==> config.mk <==
export PLATFORM = asap7
export DESIGN_NAME = spi_dbg_mem_bridge
export DESIGN_NICKNAME = d
export VERILOG_FILES = /design/src/rtl/spi_dbg_mem_bridge_pkg.sv /design/src/rtl/spi_dbg_mem_bridge_chunk_reg.sv /design/src/rtl/spi_dbg_mem_bridge.sv
export SDC_FILE = /design/constraint.sdc
export NUM_CORES = 1
export LEC_CHECK = 0
export BUFFER_PORTS_ARGS = -buffer_cell BUFx2_ASAP7_75t_R
export CAP_MARGIN = 25
export CORE_MARGIN = 2
export CORE_UTILIZATION = 45
export CORNER = TC
export CTS_CLUSTER_DIAMETER = 10
export DETAILED_ROUTE_END_ITERATION = 8
export PLACE_DENSITY = 0.72
export SLEW_MARGIN = 20
export SYNTH_ARGS = -nofsm -noshare
export SYNTH_HDL_FRONTEND = slang
export SYNTH_SLANG_ARGS = --single-unit
export TNS_END_PERCENT = 20
==> constraint.sdc <==
# times in ps, capacitances in fF
create_clock -name i_clk -period 300 [get_ports i_clk]
set_input_delay 60 -clock i_clk [delete_from_list [all_inputs] [get_ports i_clk]]
set_output_delay 60 -clock i_clk [all_outputs]
set_load 1 [all_outputs]
==> src/rtl/spi_dbg_mem_bridge_pkg.sv <==
// spi_dbg_mem_bridge_pkg: opcodes, tx source codes, FSM states and command field positions
package spi_dbg_mem_bridge_pkg;
    localparam logic [3:0] OP_CHUNK   = 4'd1;
    localparam logic [3:0] OP_ADDR    = 4'd2;
    localparam logic [3:0] OP_WRITE   = 4'd3;
    localparam logic [3:0] OP_READ    = 4'd4;
    localparam logic [3:0] OP_SELECT  = 4'd5;
    localparam logic [3:0] OP_CSEL    = 4'd6;
    localparam logic [3:0] OP_ILLEGAL = 4'd7;

    localparam logic [1:0] TXSEL_STATUS = 2'd0;
    localparam logic [1:0] TXSEL_ADDR   = 2'd1;
    localparam logic [1:0] TXSEL_RD     = 2'd2;

    localparam int CMD_OP    = 28;
    localparam int CMD_ARG   = 24;
    localparam int CMD_FLAGS = 16;

    typedef enum logic [1:0] {ST_IDLE, ST_WR, ST_RD_WAIT} state_e;
endpackage

==> src/rtl/spi_dbg_mem_bridge_chunk_reg.sv <==
// dbg_chunk_reg: NCHK x 16-bit register with indexed chunk load, full-word load and indexed chunk read
module dbg_chunk_reg #(
    parameter int NCHK = 2,
    parameter int IW   = 1
) (
    input  logic                 i_clk,
    input  logic                 i_rst,
    input  logic                 i_ld,
    input  logic [IW-1:0]        i_ld_idx,
    input  logic [15:0]          i_ld_data,
    input  logic                 i_ld_all,
    input  logic [NCHK*16-1:0]   i_all_data,
    input  logic [IW-1:0]        i_rd_idx,
    output logic [15:0]          o_rd_data,
    output logic [NCHK*16-1:0]   o_all
);
    logic [NCHK-1:0][15:0] r;

    always_ff @(posedge i_clk) begin
        if (i_rst) r <= '0;
        else if (i_ld_all) r <= i_all_data;
        else if (i_ld) r[i_ld_idx] <= i_ld_data;
    end

    assign o_rd_data = r[i_rd_idx];
    assign o_all     = r;
endmodule

==> src/rtl/spi_dbg_mem_bridge.sv <==
// spi_dbg_mem_bridge: decodes SPI command words into debug memory writes/reads
// and keeps the next MISO word registered on o_tx_data.
module spi_dbg_mem_bridge #(
    parameter int NB_DATA = 32,
    parameter int NB_ADDR = 10,
    parameter int N_CH    = 2,
    parameter int RD_LAT  = 1
) (
    input  logic                      i_clk,
    input  logic                      i_rst,
    input  logic                      i_cmd_valid,
    input  logic [31:0]               i_cmd,
    output logic [31:0]               o_tx_data,
    output logic [NB_ADDR-1:0]        o_mem_addr,
    output logic [NB_DATA-1:0]        o_mem_wdata,
    output logic [N_CH-1:0]           o_mem_we,
    output logic [N_CH-1:0]           o_mem_re,
    input  logic [N_CH*NB_DATA-1:0]   i_mem_rdata,
    output logic                      o_busy,
    output logic                      o_err
);
    import spi_dbg_mem_bridge_pkg::*;

    localparam int NCHK = NB_DATA / 16;
    localparam int IW   = NCHK > 1 ? $clog2(NCHK) : 1;
    localparam int CW   = $clog2(RD_LAT + 1);

    state_e             state, state_nxt;
    logic [3:0]         op, arg, flags, ch, cmd_unused;
    logic [15:0]        pay, wcnt, wb_chunk, rd_chunk;
    logic               idle, bad, good, err_clr, rd_done, auto_inc, err;
    logic [NB_ADDR-1:0] addr;
    logic [1:0]         tx_sel;
    logic [IW-1:0]      idx;
    logic [CW-1:0]      lat_cnt;
    logic [N_CH-1:0]    ch_oh, we, re;
    logic [NB_DATA-1:0] wb_all, rd_unused;
    logic [31:0]        tx, tx_src;

    assign op         = i_cmd[CMD_OP +: 4];
    assign arg        = i_cmd[CMD_ARG +: 4];
    assign flags      = i_cmd[CMD_FLAGS +: 4];
    assign pay        = i_cmd[15:0];
    assign cmd_unused = i_cmd[23:20];

    assign idle    = state == ST_IDLE;
    assign rd_done = state == ST_RD_WAIT && lat_cnt == CW'(RD_LAT);
    assign bad     = i_cmd_valid && (!idle || op >= OP_ILLEGAL
                     || ((op == OP_CHUNK || op == OP_CSEL) && 32'(arg[2:0]) >= NCHK)
                     || (op == OP_SELECT && 32'(arg) >= N_CH));
    assign good    = i_cmd_valid && !bad;
    // An error-clearing SELECT wins over the error that same SELECT raises
    assign err_clr = i_cmd_valid && idle && op == OP_SELECT && flags[3];
    assign ch_oh   = N_CH'(1) << ch;

    always_ff @(posedge i_clk) begin
        if (i_rst) state <= ST_IDLE;
        else state <= state_nxt;
    end

    always_comb begin
        state_nxt = state;
        if (good) state_nxt = op == OP_WRITE ? ST_WR : op == OP_READ ? ST_RD_WAIT : ST_IDLE;
        else if (state == ST_WR || rd_done) state_nxt = ST_IDLE;
    end

    always_ff @(posedge i_clk) begin
        if (i_rst) begin
            err      <= 1'b0;
            we       <= '0;
            re       <= '0;
            lat_cnt  <= '0;
            addr     <= '0;
            auto_inc <= 1'b0;
            ch       <= '0;
            tx_sel   <= '0;
            idx      <= '0;
            wcnt     <= '0;
            tx       <= '0;
        end else begin
            err     <= err_clr ? 1'b0 : bad ? 1'b1 : err;
            we      <= good && op == OP_WRITE ? ch_oh : '0;
            re      <= good && op == OP_READ ? ch_oh : '0;
            lat_cnt <= state == ST_RD_WAIT ? lat_cnt + 1'b1 : '0;
            if (good && op == OP_ADDR) addr <= pay[NB_ADDR-1:0];
            else if ((state == ST_WR || rd_done) && auto_inc) addr <= addr + 1'b1;
            if (good && (op == OP_WRITE || op == OP_READ)) auto_inc <= arg[0];
            if (good && op == OP_SELECT) begin
                ch     <= arg;
                tx_sel <= flags[1:0];
            end
            wcnt <= good && op == OP_SELECT && flags[2] ? 16'd0 : state == ST_WR ? wcnt + 16'd1 : wcnt;
            if (good && op == OP_CSEL) idx <= arg[IW-1:0];
            tx <= tx_src;
        end
    end

    always_comb begin
        tx_src = {16'h0, wb_chunk};
        if (tx_sel == TXSEL_STATUS) tx_src = {err, !idle, 2'b0, ch, 8'h0, wcnt};
        else if (tx_sel == TXSEL_ADDR) tx_src = 32'(addr);
        else if (tx_sel == TXSEL_RD) tx_src = {16'h0, rd_chunk};
    end

    dbg_chunk_reg #(.NCHK(NCHK), .IW(IW)) u_wbuf (
        .i_clk      (i_clk),
        .i_rst      (i_rst),
        .i_ld       (good && op == OP_CHUNK),
        .i_ld_idx   (arg[IW-1:0]),
        .i_ld_data  (pay),
        .i_ld_all   (1'b0),
        .i_all_data ('0),
        .i_rd_idx   (idx),
        .o_rd_data  (wb_chunk),
        .o_all      (wb_all)
    );

    dbg_chunk_reg #(.NCHK(NCHK), .IW(IW)) u_rdbuf (
        .i_clk      (i_clk),
        .i_rst      (i_rst),
        .i_ld       (1'b0),
        .i_ld_idx   ('0),
        .i_ld_data  ('0),
        .i_ld_all   (rd_done),
        .i_all_data (i_mem_rdata[32'(ch) * NB_DATA +: NB_DATA]),
        .i_rd_idx   (idx),
        .o_rd_data  (rd_chunk),
        .o_all      (rd_unused)
    );

    assign o_tx_data   = tx;
    assign o_mem_addr  = addr;
    assign o_mem_wdata = wb_all;
    assign o_mem_we    = we;
    assign o_mem_re    = re;
    assign o_busy      = !idle;
    assign o_err       = err;
endmodule

==> asap7_excerpts/config.mk <==
# Excerpt of asap7/config.mk
# The design's config.mk overrides what is set with ?=.
export DONT_USE_CELLS          = *x1p*_ASAP7* *xp*_ASAP7*
export DONT_USE_CELLS          += SDF* ICG*
export IO_PLACER_H             ?= M4
export IO_PLACER_V             ?= M5
export MIN_ROUTING_LAYER       ?= M2
export MIN_CLK_ROUTING_LAYER   ?= M4
export MAX_ROUTING_LAYER       ?= M7
==> asap7_excerpts/tech.lef <==
# Excerpt of asap7/lef/asap7_tech_1x_201209.lef
LAYER M2
  TYPE ROUTING ;
  DIRECTION HORIZONTAL ;
  WIDTH 0.018 ;
  PITCH 0.045 0.036 ;
END M2
LAYER M3
  TYPE ROUTING ;
  DIRECTION VERTICAL ;
  PITCH 0.036 ;
  WIDTH 0.018 ;
END M3
LAYER M4
  TYPE ROUTING ;
  DIRECTION HORIZONTAL ;
  PITCH 0.048 ;
  WIDTH 0.024 ;
END M4
LAYER M5
  TYPE ROUTING ;
  DIRECTION VERTICAL ;
  PITCH 0.048 ;
  WIDTH 0.024 ;
END M5
LAYER M6
  TYPE ROUTING ;
  DIRECTION HORIZONTAL ;
  PITCH 0.064 ;
  WIDTH 0.032 ;
END M6
LAYER M7
  TYPE ROUTING ;
  DIRECTION VERTICAL ;
  PITCH 0.064 ;
  WIDTH 0.032 ;
  TYPE ROUTING ;
  DIRECTION VERTICAL ;
END M7
# Excerpt of asap7/lef/asap7sc7p5t_28_R_1x_220121a.lef
SITE asap7sc7p5t
  CLASS CORE ;
  SIZE 0.054 BY 0.270 ;
END asap7sc7p5t
==> asap7_excerpts/setRC.tcl <==
# Excerpt of asap7/setRC.tcl
# Resistance in kohm and capacitance in fF, per um of wire. Final timing uses extracted values instead.
set_layer_rc -layer M2 -resistance 4.62311E-02 -capacitance 1.84542E-01
set_layer_rc -layer M3 -resistance 3.63251E-02 -capacitance 1.53955E-01
set_layer_rc -layer M4 -resistance 2.03083E-02 -capacitance 1.89434E-01
set_layer_rc -layer M5 -resistance 1.93005E-02 -capacitance 1.71593E-01
set_layer_rc -layer M6 -resistance 1.18619E-02 -capacitance 1.76146E-01
set_layer_rc -layer M7 -resistance 1.25311E-02 -capacitance 1.47030E-01
set_wire_rc -signal -resistance 3.23151E-02 -capacitance 1.73323E-01
set_wire_rc -clock -resistance 5.13971E-02 -capacitance 1.44549E-01
==> asap7_excerpts/cells.lib <==
/* Excerpt of the cell library that the flow read, with its values unchanged. Cells: for some kinds
   of gate, the type with the most total area after synthesis (run 1). It also covers part of the
   worst setup path after layout (run 1). Delay tables are given for some arcs of that path, cut to
   the rows and columns near its slews and loads. Where several tables fit an arc's edges, the
   slowest sets its delay; tables that set no delay on this path are left out. The other tables are
   samples, cut to their first index points. Units and nominal conditions, the same in each file,
   are given once. Other cells, attributes and tables are omitted. */
/* asap7/lib/NLDM/asap7sc7p5t_AO_RVT_TT_nldm_211120.lib.gz */
library (asap7sc7p5t_AO_RVT_TT_nldm_211120) {
  delay_model : table_lookup;
  capacitive_load_unit (1,ff);
  leakage_power_unit : "1pW";
  time_unit : "1ps";
  voltage_unit : "1V";
  nom_temperature : 25;
  nom_voltage : 0.7;
  operating_conditions (PVT_0P7V_25C) {
    process : 1;
    temperature : 25;
    voltage : 0.7;
  }
  cell (AOI221x1_ASAP7_75t_R) {
    area : 0.20412;
    leakage_power () {
      value : 109.734;
    }
    pin (Y) {
      direction : output;
      function : "(!A1 * !B1 * !C) + (!A1 * !B2 * !C) + (!A2 * !B1 * !C) + (!A2 * !B2 * !C)";
      max_capacitance : 46.08;
    }
    pin (A1) {
      direction : input;
      capacitance : 0.882277;
    }
    pin (A2) {
      direction : input;
      capacitance : 0.835462;
    }
    pin (B1) {
      direction : input;
      capacitance : 0.88196;
    }
    pin (B2) {
      direction : input;
      capacitance : 0.841105;
    }
    pin (C) {
      direction : input;
      capacitance : 0.869254;
    }
  }
}
/* asap7/lib/NLDM/asap7sc7p5t_INVBUF_RVT_TT_nldm_220122.lib.gz */
library (asap7sc7p5t_INVBUF_RVT_TT_nldm_211120) {
  cell (BUFx2_ASAP7_75t_R) {
    area : 0.0729;
    leakage_power () {
      value : 136.426;
    }
    pin (Y) {
      direction : output;
      function : "A";
      max_capacitance : 92.16;
    }
    pin (A) {
      direction : input;
      capacitance : 0.534279;
    }
  }
}
/* asap7/lib/NLDM/asap7sc7p5t_OA_RVT_TT_nldm_211120.lib.gz */
library (asap7sc7p5t_OA_RVT_TT_nldm_211120) {
  cell (OAI22x1_ASAP7_75t_R) {
    area : 0.1458;
    leakage_power () {
      value : 175.944;
    }
    pin (Y) {
      direction : output;
      function : "(!A1 * !A2) + (!B1 * !B2)";
      max_capacitance : 46.08;
    }
    pin (A1) {
      direction : input;
      capacitance : 1.07027;
    }
    pin (A2) {
      direction : input;
      capacitance : 1.2082;
    }
    pin (B1) {
      direction : input;
      capacitance : 0.978748;
    }
    pin (B2) {
      direction : input;
      capacitance : 1.12179;
    }
  }
}
/* asap7/lib/NLDM/asap7sc7p5t_SEQ_RVT_TT_nldm_220123.lib */
library (asap7sc7p5t_SEQ_RVT_TT_nldm_220123) {
  lu_table_template (delay_template_7x7) {
    variable_1 : input_net_transition;
    variable_2 : total_output_net_capacitance;
  }
  power_lut_template (passive_power_template_7x1) {
    variable_1 : input_transition_time;
  }
  cell (DFFHQNx1_ASAP7_75t_R) {
    area : 0.2916;
    leakage_power () {
      value : 229.737;
    }
    pin (QN) {
      direction : output;
      function : "IQN";
      max_capacitance : 46.08;
      timing () {
        related_pin : "CLK";
        timing_sense : non_unate;
        timing_type : rising_edge;
        cell_fall (delay_template_7x7) {
          index_1 ("5, 10, 20");
          index_2 ("1.44, 2.88, 5.76");
          values ( \
            "50.6291, 58.9449, 71.3712", \
            "52.3665, 60.6831, 73.1098", \
            "55.6394, 63.9543, 76.3841" \
          );
        }
      }
    }
    pin (CLK) {
      direction : input;
      capacitance : 0.474736;
      internal_power () {
        when : "(!D * !QN)";
        fall_power (passive_power_template_7x1) {
          index_1 ("5, 10");
          values ( \
            "0.573837, 0.570405" \
          );
        }
      }
    }
    pin (D) {
      direction : input;
      capacitance : 0.558822;
    }
    ff (IQN,IQNN) {
      clocked_on : "CLK";
      next_state : "!D";
    }
  }
}
/* asap7/lib/NLDM/asap7sc7p5t_SIMPLE_RVT_TT_nldm_211120.lib.gz */
library (asap7sc7p5t_SIMPLE_RVT_TT_nldm_211120) {
  lu_table_template (delay_template_7x7_x1) {
    variable_1 : input_net_transition;
    variable_2 : total_output_net_capacitance;
  }
  power_lut_template (power_template_7x7_x1) {
    variable_1 : input_transition_time;
    variable_2 : total_output_net_capacitance;
  }
  cell (AND2x2_ASAP7_75t_R) {
    area : 0.08748;
    leakage_power () {
      value : 149.786;
    }
    pin (Y) {
      direction : output;
      function : "(A * B)";
      max_capacitance : 92.16;
      internal_power () {
        related_pin : "B";
        rise_power (power_template_7x7_x1) {
          index_1 ("5, 10, 20");
          index_2 ("1.44, 2.88, 5.76");
          values ( \
            "0.175097, 0.183024, 0.191141", \
            "0.171715, 0.179555, 0.187858", \
            "0.165623, 0.170173, 0.177414" \
          );
        }
      }
    }
    pin (A) {
      direction : input;
      capacitance : 0.483326;
    }
    pin (B) {
      direction : input;
      capacitance : 0.526322;
    }
  }
  cell (AND2x4_ASAP7_75t_R) {
    area : 0.1458;
    pin (Y) {
      direction : output;
      function : "(A * B)";
      max_capacitance : 184.32;
      timing () {
        related_pin : "B";
        timing_sense : positive_unate;
        timing_type : combinational;
        cell_rise (delay_template_7x7_x1) {
          index_1 ("10, 20");
          index_2 ("2.88, 5.76");
          values ( \
            "20.1789, 23.7591", \
            "23.3771, 26.9482" \
          );
        }
      }
    }
    pin (A) {
      direction : input;
      capacitance : 1.02282;
    }
    pin (B) {
      direction : input;
      capacitance : 0.986417;
    }
  }
  cell (OR5x1_ASAP7_75t_R) {
    area : 0.11664;
    pin (Y) {
      direction : output;
      function : "(A) + (B) + (C) + (D) + (E)";
      max_capacitance : 46.08;
      timing () {
        related_pin : "D";
        timing_sense : positive_unate;
        timing_type : combinational;
        cell_fall (delay_template_7x7_x1) {
          index_1 ("40, 80, 160");
          index_2 ("0.72, 1.44, 2.88");
          values ( \
            "51.3961, 55.9351, 63.1926", \
            "56.8545, 61.5112, 68.937", \
            "64.6444, 69.4907, 77.1637" \
          );
        }
      }
    }
    pin (A) {
      direction : input;
      capacitance : 0.516661;
    }
    pin (B) {
      direction : input;
      capacitance : 0.469667;
    }
    pin (C) {
      direction : input;
      capacitance : 0.468006;
    }
    pin (D) {
      direction : input;
      capacitance : 0.468636;
    }
    pin (E) {
      direction : input;
      capacitance : 0.505944;
    }
  }
  cell (OR5x2_ASAP7_75t_R) {
    area : 0.13122;
    pin (Y) {
      direction : output;
      function : "(A) + (B) + (C) + (D) + (E)";
      max_capacitance : 92.16;
      timing () {
        related_pin : "E";
        timing_sense : positive_unate;
        timing_type : combinational;
        cell_fall (delay_template_7x7_x1) {
          index_1 ("10, 20");
          index_2 ("2.88, 5.76, 11.52");
          values ( \
            "62.0342, 70.1754, 83.1022", \
            "63.9458, 72.0557, 85.0087" \
          );
        }
      }
    }
    pin (A) {
      direction : input;
      capacitance : 0.517105;
    }
    pin (B) {
      direction : input;
      capacitance : 0.469478;
    }
    pin (C) {
      direction : input;
      capacitance : 0.467634;
    }
    pin (D) {
      direction : input;
      capacitance : 0.469152;
    }
    pin (E) {
      direction : input;
      capacitance : 0.506193;
    }
  }
  cell (XOR2x2_ASAP7_75t_R) {
    area : 0.16038;
    pin (Y) {
      direction : output;
      function : "(A * !B) + (!A * B)";
      max_capacitance : 92.16;
      timing () {
        related_pin : "B";
        timing_sense : negative_unate;
        timing_type : combinational;
        when : "A";
        cell_rise (delay_template_7x7_x1) {
          index_1 ("10, 20, 40");
          index_2 ("1.44, 2.88");
          values ( \
            "34.2749, 38.0655", \
            "37.7394, 41.5295", \
            "43.6157, 47.4716" \
          );
        }
      }
    }
    pin (A) {
      direction : input;
      capacitance : 0.920837;
    }
    pin (B) {
      direction : input;
      capacitance : 0.972031;
    }
  }
}
======== Cells and area after synthesis (run 1), for the excerpt's cell types ========
instances and area
  cell type                      count  area of all instances (um2)
  DFFHQNx1                       128    37.325
  AND2x2                         94     8.223
  OAI22x1                        35     5.103
  BUFx2                          66     4.811
  AOI221x1                       22     4.491
  OR5x1                          17     1.983
  AND2x4                         7      1.021
  XOR2x2                         6      0.962
  types not in the excerpt (28)  426    38.447
  total                          801    102.366

======== Slew, load and delay along the final worst setup path (run 1) ========
With extracted wires. A load is pins plus wire; the timer also models wire resistance, so a delay can differ from the table's value at that load.
launch
  kind .................................... register to register
  launch clock arrival .................... 83.3 ps
arc by arc
  cell type  pins     edge in and out  input wire delay (ps)  slew at the input (ps)  fanout  load capacitance (fF)  arc delay (ps)
  DFFHQNx1   CLK->QN  rise->fall       0.0                    14.9                    3       2.23                   58.5
  OR2x2      B->Y     fall->fall       0.1                    31.1                    2       1.23                   30.1
  OR5x2      E->Y     fall->fall       0.1                    10.8                    12      9.37                   77.4
  OR5x1      D->Y     fall->fall       1.5                    52.4                    1       1.06                   55.2
  XOR2x2     B->Y     fall->rise       0.1                    18.8                    1       1.01                   36.2
  AND2x4     B->Y     rise->rise       0.0                    10.9                    1       0.83                   17.9
end of the path
  arrival time ............................ 360.5 ps
  required time ........................... 371.0 ps
  path slack .............................. 10.5 ps

==> results of run 1 <==
==> metal layers <==
layer / global-route usage, % / vias up
M5: 2.738 / 0
M2: 19.63 / 4280
M6: 0 / 0
M4: 4.582 / 111
M3: 15.95 / 566
M1: - / 3110
M7: 0 / -
==> cells in the mapped netlist (4+ instances only) <==
master    instances
XOR2x2            6
OR4x1            19
OR3x1            22
AND4x1           11
OA211x2          36
AND2x4            7
OA21x2            8
AND3x1           29
AOI221x1         22
NOR2x1           40
BUFx2            66
OAI22x1          35
AOI211x1          9
AND5x1            5
INVx1            91
AND3x2            4
AO221x1           9
OR2x2            12
AOI21x1          35
NAND2x1          22
OR5x1            17
AO21x1           50
DFFHQNx1        128
AND2x2           94
==> final cells by class <==
type | count | share of cell area [%]
inverter | 91 | 3.264
clock buffer | 23 | 4.238
tie | 10 | 0.3561
multi-input combinational | 508 | 45.13
sequential | 128 | 30.39
timing repair buffer | 204 | 12.92
clock inverter | 9 | 1.092
tap | 110 | 2.612
==> power groups by stage <==
stage	Clock [mW]	Combinational, mW	Sequential [mW]
4_1_cts	0.620	0.0894	0.513
3_3_place_gp	0	0.0888	0.529
2_1_floorplan	0	0.0558	0.528
6_report	0.619	0.0893	0.512
5_1_grt	0.637	0.0934	0.511
3_5_place_dp	0	0.0891	0.529
==> state kept, by name, summed over array words and instances, names as in the netlist, 2 cells and up <==
name and cells:
u_rdbuf.o_all 32, u_wbuf.o_all 32, o_tx_data 22, wcnt 16, o_mem_addr 10, ch 4, o_mem_re 2, o_mem_we 2
state 2, tx_sel 2
==> stage by stage <==
stage | total power, mW | setup TNS [ps] | utilization (%) | setup slack [ps]
2_1_floorplan | 0.5840 | -23.30 | - | -2.993
3_3_place_gp | 0.6174 | 0 | 52.15 | 4.929
3_5_place_dp | 0.6177 | 0 | 52.15 | 4.723
4_1_cts | 1.222 | 0 | 55.09 | 4.872
5_1_grt | 1.242 | 0 | 55.09 | 2.941
6_report | 1.220 | 0 | 55.09 | 10.49
==> path summary, 6_finish.rpt <==
check | cells after the start | slack [ps] | to
worst max-delay path | 5 | 10 | wcnt[9]$_SDFFE_PP0P_
worst min-delay path | 3 | 4 | u_wbuf.o_all[12]$_SDFFE_PP0P_
worst max register to register | 5 | 10 | wcnt[9]$_SDFFE_PP0P_
worst min register to register | 1 | 52 | o_tx_data[15]$_SDFF_PP0_
==> critical path: stages (launching register included) <==
cell	delay [ps]
DFFHQNx1	58
OR2x2	30
OR5x2	77
OR5x1	55
XOR2x2	36
AND2x4	18
==> cells by family (layout without fill, tap and decap cells) <==
| logic type | count (synthesis) | count (layout) | share of synthesized area, % |
|---|---|---|---|
| other | 1 | 10 | 0.04273 |
| buffers and inverters | 164 | 327 | 9.358 |
| DFF | 128 | 128 | 36.46 |
| AOI/OAI and AO/OA | 213 | 213 | 26.51 |
| xor gates and xnor gates | 8 | 8 | 1.253 |
| and+or+nand+nor | 287 | 287 | 26.38 |
==> results by group, run 1 <==
Detailed routing
  • Max layer used: M5
  • Post-DR vias/cell: 7.449
  • DR WL M4: 350 µm
  • Antenna-violating nets left: 0
  • Drt drc: 0
  • M2 Wirelength: 1.030 mm
  • DRT Pass-1 Iters: 4
  • Vias: between 8000 and 9000
  • WL/cell: roughly 2.5 µm
  • Post-Route WL: 2.720 mm
  • M3 Wirelength: 1.221 mm
  • Initial DRC Count: 200

Floorplan
  • Core area: about 220 µm²
  • Site Rows: 55
  • Die Wd: 19.08 µm
  • Initial Util: 45.92%
  • Die Area: 364.1 µm²
  • IO Pins: 179
  • Die H: around 19 µm

Final layout
  • Filler instances: 1169
  • Non-Filler Instances: 1083
  • Area growth syn-to-layout: 19.98%
  • Commonest non-fill, non-tap cell in the layout: BUFx2
  • Multi-input gate area: 55.43 µm²
  • Share of cells above drive strength 1: 42.24%
  • Commonest cells after routing, fill and taps aside: BUFx2, DFFHQNx1, AND2x2
  • Seq. cell area: 37.32 µm²
  • Nets: approximately 1100
  • # diodes: 0
  • Finished Cell Area: 122.8 µm²

Power
  • Sequential Power Share: around two fifths
  • Lkg Pwr: 122.1 nW
  • Psw: 0.2850 mW
  • Combinational share of power: 7.3%
  • Pwr/cell area: 9937 nW/µm²
  • Max IR drop VDD: 0.004210 V
  • P_int: 0.9354 mW
  • Switching Share: about a quarter
  • Clock network power share: 50.7%

Timing
  • Worst Skew: 6.620 ps
  • Max Slew Vio Count: 0
  • Setup repair after global routing missed its margin: no
  • Fin crit share: 96.50%
  • Headroom to the max-slew limit: 51.92%
  • Setup-failing EPs final: 0
  • FMAX: 3454 MHz
  • Hold_ws: 4.269 ps
  • Endpoints failing hold: 0
  • Minimum clock period: roughly 290 ps
  • Worst slew pin tran: 153.9 ps

Logic synthesis
  • Cell taking the most area after synthesis: DFFHQNx1
  • #FFs+latches synth: approximately 130
  • Mapped Cells: 801
  • Area share of the largest cell type after synthesis: 36.46%
  • Async S/R FF share, synth: 0%
  • Post-Synthesis Mean Instance Area: 0.1278 µm²
  • Post-Syn Area: 102.4 µm²
  • Synth area leaders: DFFHQNx1, AND2x2, OAI22x1
  • Ys Warns: 1
  • Cell variety after synth: 36
  • Most frequently used flop master after synthesis: DFFHQNx1
  • Post-synthesis sequential area ratio: 36.46%

Place
  • Dpl cells: 1051
  • Dpl hpwl: 2.098 mm
  • IO buf count: 164
  • Dpl cell area: 116.3 µm²
  • GP Congestion: ~0.56

Clocking
  • Htree depth: 4
  • CTS tree: done
  • Hold Buf Count CTS: 0
  • CTS sink cnt: between 100 and 150
  • Clock Tree Root: BUFx4
  • TritonCTS buffer count: 17
  • Clock latency on the worst-skew pair: between 80 and 90 ps
  • Worst-path clk slew: 16 ps
  • Post-CTS Setup Bufs: 0
  • Longest Clk Path Bufs: 2
  • Post-cts repair resize count: 0

Setup path
  • Crit path DAT: 361 ps
  • Worst Path Required: approximately 370 ps
  • Worst reg2reg path startpoint: wcnt[1]$_SDFFE_PP0P_
  • CP Capture Type: register
  • Critical-path maximum fanout: 12
  • Crit. Startpoint: wcnt[1]$_SDFFE_PP0P_
  • Crit Path Category: reg -> reg
  • Worst setup SP type: register

Global routing
  • Aggregate global routing overflow: 0
  • First-pass GRT wire length: 4.024 mm
  • Vias in the first global route: 7226
  • GR Util All Layers: 8.738%
  • Largest net degree at the start of global routing: 42

Hold path
  • Hold Crit Class: in -> reg
  • Worst hold start: i_cmd[12]

Status
  • Status: completed

Flow run
  • Max_cap viols: 0
Power figures use the tool's default switching activity.
==> inputs of run 2 (changes only) <==
- CORE_UTILIZATION: 45 -> 50
- PLACE_DENSITY: 0.72 -> 0.78
- TNS_END_PERCENT: 20 -> 10
==> run 2 against run 1 <==
  * Worst hold slack improved by 1.4 ps
  * Wire length decreased by 1.9%
  * Highest routed layer unchanged
  * Critical path depth increased by 1
  * Sequential power about the same
  * Non-clock buffer count unchanged
  * Register-to-register slack about the same
  * Critical path type unchanged
  * Largest cell class unchanged
  * Final cell count decreased by 0.83%
==> results by group, run 2 (synthesis gave the netlist of run 1 again) <==
Clocking
  • TritonCTS buffer count: 17
  • Clock latency on the worst-skew pair: 84 ps
  • Clock Tree Root: BUFx4
  • Worst-path clk slew: 14 ps
  • Post-cts repair resize count: 0
  • Htree depth: 4
  • Hold Buf Count CTS: 0
  • CTS tree: done
  • Post-CTS Setup Bufs: 0
  • Longest Clk Path Bufs: 2
  • CTS sink cnt: 128

Global routing
  • Vias in the first global route: 7186
  • Aggregate global routing overflow: 0
  • Largest net degree at the start of global routing: 40
  • First-pass GRT wire length: approximately 4.0 mm
  • GR Util All Layers: 9.303%

Timing
  • Headroom to the max-slew limit: 50.98%
  • Max Slew Vio Count: 0
  • Hold_ws: 5.673 ps
  • Worst Skew: 5.311 ps
  • Setup-failing EPs final: 0
  • Worst slew pin tran: 156.9 ps
  • Endpoints failing hold: 0
  • Fin crit share: 96.18%
  • Setup repair after global routing missed its margin: no
  • FMAX: 3466 MHz
  • Minimum clock period: 288.6 ps

Detailed routing
  • Antenna-violating nets left: 0
  • Initial DRC Count: 228
  • DR WL M4: 356 µm
  • M3 Wirelength: 1.229 mm
  • Drt drc: 0
  • Post-Route WL: between 2 and 3 mm
  • Vias: 8099
  • DRT Pass-1 Iters: 4
  • Post-DR vias/cell: roughly 7.5
  • WL/cell: 2.483 µm
  • M2 Wirelength: about 980 µm

Power
  • Power, Total: around 1.2 mW
  • P_int: 0.9219 mW
  • Psw: 0.2472 mW
  • Pwr/cell area: 9598 nW/µm²
  • Clock network power share: between 40 and 50%
  • Max IR drop VDD: 0.003154 V
  • Switching Share: about a fifth
  • Sequential Power Share: ~44%
  • Combinational share of power: 7.7%
  • Lkg Pwr: 121.7 nW

Final layout
  • # diodes: 0
  • Commonest non-fill, non-tap cell in the layout: BUFx2
  • Commonest cells after routing, fill and taps aside: BUFx2, DFFHQNx1, AND2x2
  • Nets: 1059
  • Final core occ: 60.86%
  • Share of cells above drive strength 1: 41.96%
  • Area growth syn-to-layout: 19.00%

Setup path
  • Crit. Startpoint: state[0]$_SDFFE_PP0P_
  • Reg2reg end: o_mem_addr[9]$_SDFFE_PP0P_
  • Critical-path maximum fanout: 16
  • R2R Setup Slk: 11 ps
  • Critical Path Max Stage Delay: between 60 and 70 ps
  • CP Capture Type: register
  • Crit path DAT: 357 ps
  • Reg2reg path depth: 6
  • Worst reg2reg path startpoint: state[0]$_SDFFE_PP0P_
  • Worst setup SP type: register
  • Slowest CP cell: DFFHQNx1
  • Crit Path Category: reg -> reg
  • Worst Path Required: 369 ps
  • Crit-path cells: BUFx3 > INVx1 > OR4x1 > NAND2x1 > AO32x1 > AO221x1

Hold path
  • Worst min-delay path endpoint: u_wbuf.o_all[11]$_SDFFE_PP0P_
  • Worst hold start: i_cmd[11]
  • Hold Path Depth: 3
  • Hold Crit Class: in -> reg

Floorplan
  • Die Wd: 18.31 µm
  • Initial Util: approximately half
  • Die H: about 18 µm
  • Site Rows: 52
  • Die Area: ~340 µm²
  • Core area: between 200 and 250 µm²
  • IO Pins: between 150 and 200

Place
  • Dpl hpwl: 2.059 mm
  • IO buf count: 164
  • GP Congestion: 0.5724

Status
  • Status: completed

Flow run
  • Max_cap viols: 0
## run 2: per-stage QoR
step                cell area (µm²)  setup WS [ps]  TNS (ps)  std cells
global route                  121.8          3.338         0       1074
global placement              116.3          8.079         0       1045
finish                        121.8          11.45         0       1074
CTS                           121.8          14.66         0       1074
detailed placement            116.3          5.692         0       1045
floorplan                     102.8         -2.993    -23.30        810
## run 2: cell type report
cell class | instances | area (µm²)
clock inverter | 1 | 0.07290
sequential | 128 | 37.32
clock buffer | 28 | 5.424
inverter | 91 | 4.010
fill | 1046 | 78.34
timing repair buffer | 204 | 16.10
tie | 10 | 0.4374
multi-input combinational | 508 | 55.42
tap | 104 | 3.033
## run 2: power by group through the flow
stage | clock network, mW | registers [mW] | logic [mW]
final | 0.566 | 0.514 | 0.0898
after global routing | 0.584 | 0.513 | 0.0940
after CTS | 0.567 | 0.514 | 0.0897
after detailed placement | 0 | 0.528 | 0.0894
after global placement | 0 | 0.528 | 0.0890
after floorplan | 0 | 0.528 | 0.0558
## run 2: how the worst max path moves through the flow
stage	cells after the start	slack [ps]	to
6_report	6	11	o_mem_addr[9]$_SDFFE_PP0P_
4_1_cts	6	15	o_mem_addr[9]$_SDFFE_PP0P_
3_5_place_dp	6	6	u_wbuf.o_all[21]$_SDFFE_PP0P_
3_3_place_gp	6	8	wcnt[10]$_SDFFE_PP0P_
2_1_floorplan	8	-3	wcnt[10]$_SDFFE_PP0P_
5_1_grt	6	3	o_mem_addr[9]$_SDFFE_PP0P_
## run 2: routing by layer
layer  GRT usage [%]  share of wire (%)  vias up
M7                 0                  0        -
M4             4.327                 13      117
M1                 -                  -     3107
M3             17.50                 46      618
M5             2.828                4.0        0
M2             20.85                 37     4257
M6                 0                  0        0
## run 2: critical path, delay by kind of cell, from the launching register on
kind	cells	cell delay [ps]
AND/OR/NAND/NOR	2	97
AO/OA/AOI/OAI	2	68
buffers and inverters	2	42
flip-flops	1	65
==> inputs of run 3 (changes only) <==
- CORE_ASPECT_RATIO: not set -> 1.1
==> run 3 against run 2 <==
  * Combinational power shrank 2%
  * Largest cell class unchanged
  * Clock skew is 0.31 ps higher
  * Highest routed layer unchanged
  * Global-route usage is 0.17 points higher
  * Sequential cell count unchanged
  * Maximum frequency about the same
  * Setup slack got worse by 0.27 ps
  * Final cell count up 0.28%
  * Sequential power barely moved
  * Critical path depth is 1 lower
  * Sequential share of layout area fell by 0.079 points
==> results by group, run 3 (synthesis gave the netlist of run 1 again) <==
Place
  • IO buf count: between 150 and 200
  • Place WS: roughly 5.8 ps
  • Dpl cell area: 115.7 µm²
  • GP Congestion: 0.6095
  • Dpl hpwl: 2.035 mm

Detailed routing
  • DRT Pass-1 Iters: 4
  • Initial DRC Count: 259
  • Drt drc: 0
  • Antenna-violating nets left: 0
  • Post-Route WL: 2.635 mm
  • Vias: 8023
  • Post-DR vias/cell: 7.449
  • WL/cell: approximately 2.4 µm

Global routing
  • Vias in the first global route: 7369
  • GR Util All Layers: 9.470%
  • First-pass GRT wire length: 4.015 mm
  • Aggregate global routing overflow: 0
  • Largest net degree at the start of global routing: 53

Timing
  • Worst slew pin tran: 145.0 ps
  • Headroom to the max-slew limit: 54.69%
  • Final setup margin: 11.18 ps
  • Hold_ws: 5.134 ps
  • Max Slew Vio Count: 0
  • Endpoints failing hold: 0
  • FMAX: 3462 MHz
  • Setup-failing EPs final: 0
  • Worst Skew: 5.619 ps
  • Setup repair after global routing missed its margin: no
  • Fin crit share: 96.27%
  • Minimum clock period: 288.8 ps

Floorplan
  • Site Rows: 54
  • IO Pins: 179
  • Die H: 19.01 µm
  • Die Area: ~340 µm²
  • Core area: 197.6 µm²
  • Initial Util: 51.80%
  • Die Wd: 17.64 µm

Final layout
  • Final core occ: 61.83%
  • Area growth syn-to-layout: 19.36%
  • Finished Cell Area: 122.2 µm²
  • # diodes: 0
  • Nets: around 1100
  • Commonest non-fill, non-tap cell in the layout: BUFx2
  • Share of cells above drive strength 1: a little over two fifths
  • Commonest cells after routing, fill and taps aside: BUFx2, DFFHQNx1, AND2x2

Clocking
  • CTS tree: done
  • Htree depth: 4
  • TritonCTS buffer count: 17
  • Clock Tree Root: BUFx4
  • Clock latency on the worst-skew pair: 85 ps
  • Longest Clk Path Bufs: 2
  • Worst-path clk slew: 15 ps
  • CTS sink cnt: 128

Hold path
  • Hold Path Depth: 3
  • Worst hold start: i_cmd[12]
  • Hold Crit Class: in -> reg

Setup path
  • Reg2reg end: wcnt[9]$_SDFFE_PP0P_
  • R2R Setup Slk: 11 ps
  • Crit path DAT: 359 ps
  • Worst setup SP type: register
  • Crit. Startpoint: wcnt[1]$_SDFFE_PP0P_
  • Worst reg2reg path startpoint: wcnt[1]$_SDFFE_PP0P_
  • Crit path to: wcnt[9]$_SDFFE_PP0P_
  • Reg2reg path depth: 5
  • CP Capture Type: register
  • Critical-path maximum fanout: 9
  • Worst Path Required: ~370 ps
  • Crit Path Category: reg -> reg

Flow run
  • Max_cap viols: 0

Power
  • Psw: roughly 0.27 mW
  • Combinational share of power: 7.3%
  • Switching Share: around 22%
  • Clock network power share: 50.5%
  • Pwr/cell area: 9925 nW/µm²
  • P_int: approximately 0.94 mW
  • Lkg Pwr: 122.4 nW
  • Sequential Power Share: 42.3%
  • Max IR drop VDD: approximately 0.0047 V

Status
  • Status: completed
-- run 3: changes by cell type in the layout (fill, tap and decap cells not counted) --
cell	before	now
BUFx6f	9	11
INVx5	0	3
DFFHQNx2	0	1
INVx6	0	1
BUFx10	20	18
DFFHQNx1	128	127
INVx3	1	3
BUFx3	30	25
BUFx2	167	164
BUFx24	2	3
-- run 3: power groups by stage --
stage | logic [mW] | registers (mW) | clock network [mW]
3_5_place_dp | 0.0875 | 0.529 | 0
2_1_floorplan | 0.0558 | 0.528 | 0
6_report | 0.0879 | 0.513 | 0.612
3_3_place_gp | 0.0870 | 0.529 | 0
4_1_cts | 0.0878 | 0.513 | 0.612
5_1_grt | 0.0921 | 0.512 | 0.631
-- run 3: how the worst min path moves through the flow --
stage,end,slack [ps]
2_1_floorplan,o_tx_data[15]$_SDFF_PP0_,53
3_3_place_gp,o_tx_data[15]$_SDFF_PP0_,55
3_5_place_dp,o_tx_data[15]$_SDFF_PP0_,56
4_1_cts,u_wbuf.o_all[11]$_SDFFE_PP0P_,4
5_1_grt,u_wbuf.o_all[14]$_SDFFE_PP0P_,2
6_report,u_wbuf.o_all[12]$_SDFFE_PP0P_,5
-- run 3: area by class of cell --
cell class | instances | area (µm²)
fill | 1047 | 75.44
multi-input combinational | 508 | 55.42
sequential | 128 | 37.34
timing repair buffer | 200 | 15.75
clock buffer | 25 | 5.438
inverter | 91 | 4.010
tap | 108 | 3.149
clock inverter | 7 | 0.6415
tie | 10 | 0.4374
-- run 3: stage by stage --
stage	total power, mW	std cells	setup TNS [ps]
floorplan	0.5840	810	-23.30
global placement	0.6155	1041	0
detailed placement	0.6160	1041	0
CTS	1.213	1073	0
global route	1.235	1077	0
finish	1.213	1077	0
-- run 3: worst max-delay path, stage by stage, from the launching register on --
cell and delay (ps):
DFFHQNx1 60, OR2x2 31, OR5x1 72, OR5x1 56, XOR2x2 36, AND2x4 18
-- run 3: repair_timing --
item / in CTS / in global routing
setup endpoints to repair: 1 / 1
pin swaps: 0 / 0
hold buffers: 0 / 0
setup buffers: 0 / 4
resized for setup: 1 / 0
-- run 3: metal layers --
metal / routed length, µm / global-route usage (%)
M6: 0 / 0
M2: 909 / 20.61
M4: 357 / 4.512
M3: 1228 / 17.77
M7: 0 / 0
M5: 139 / 3.629
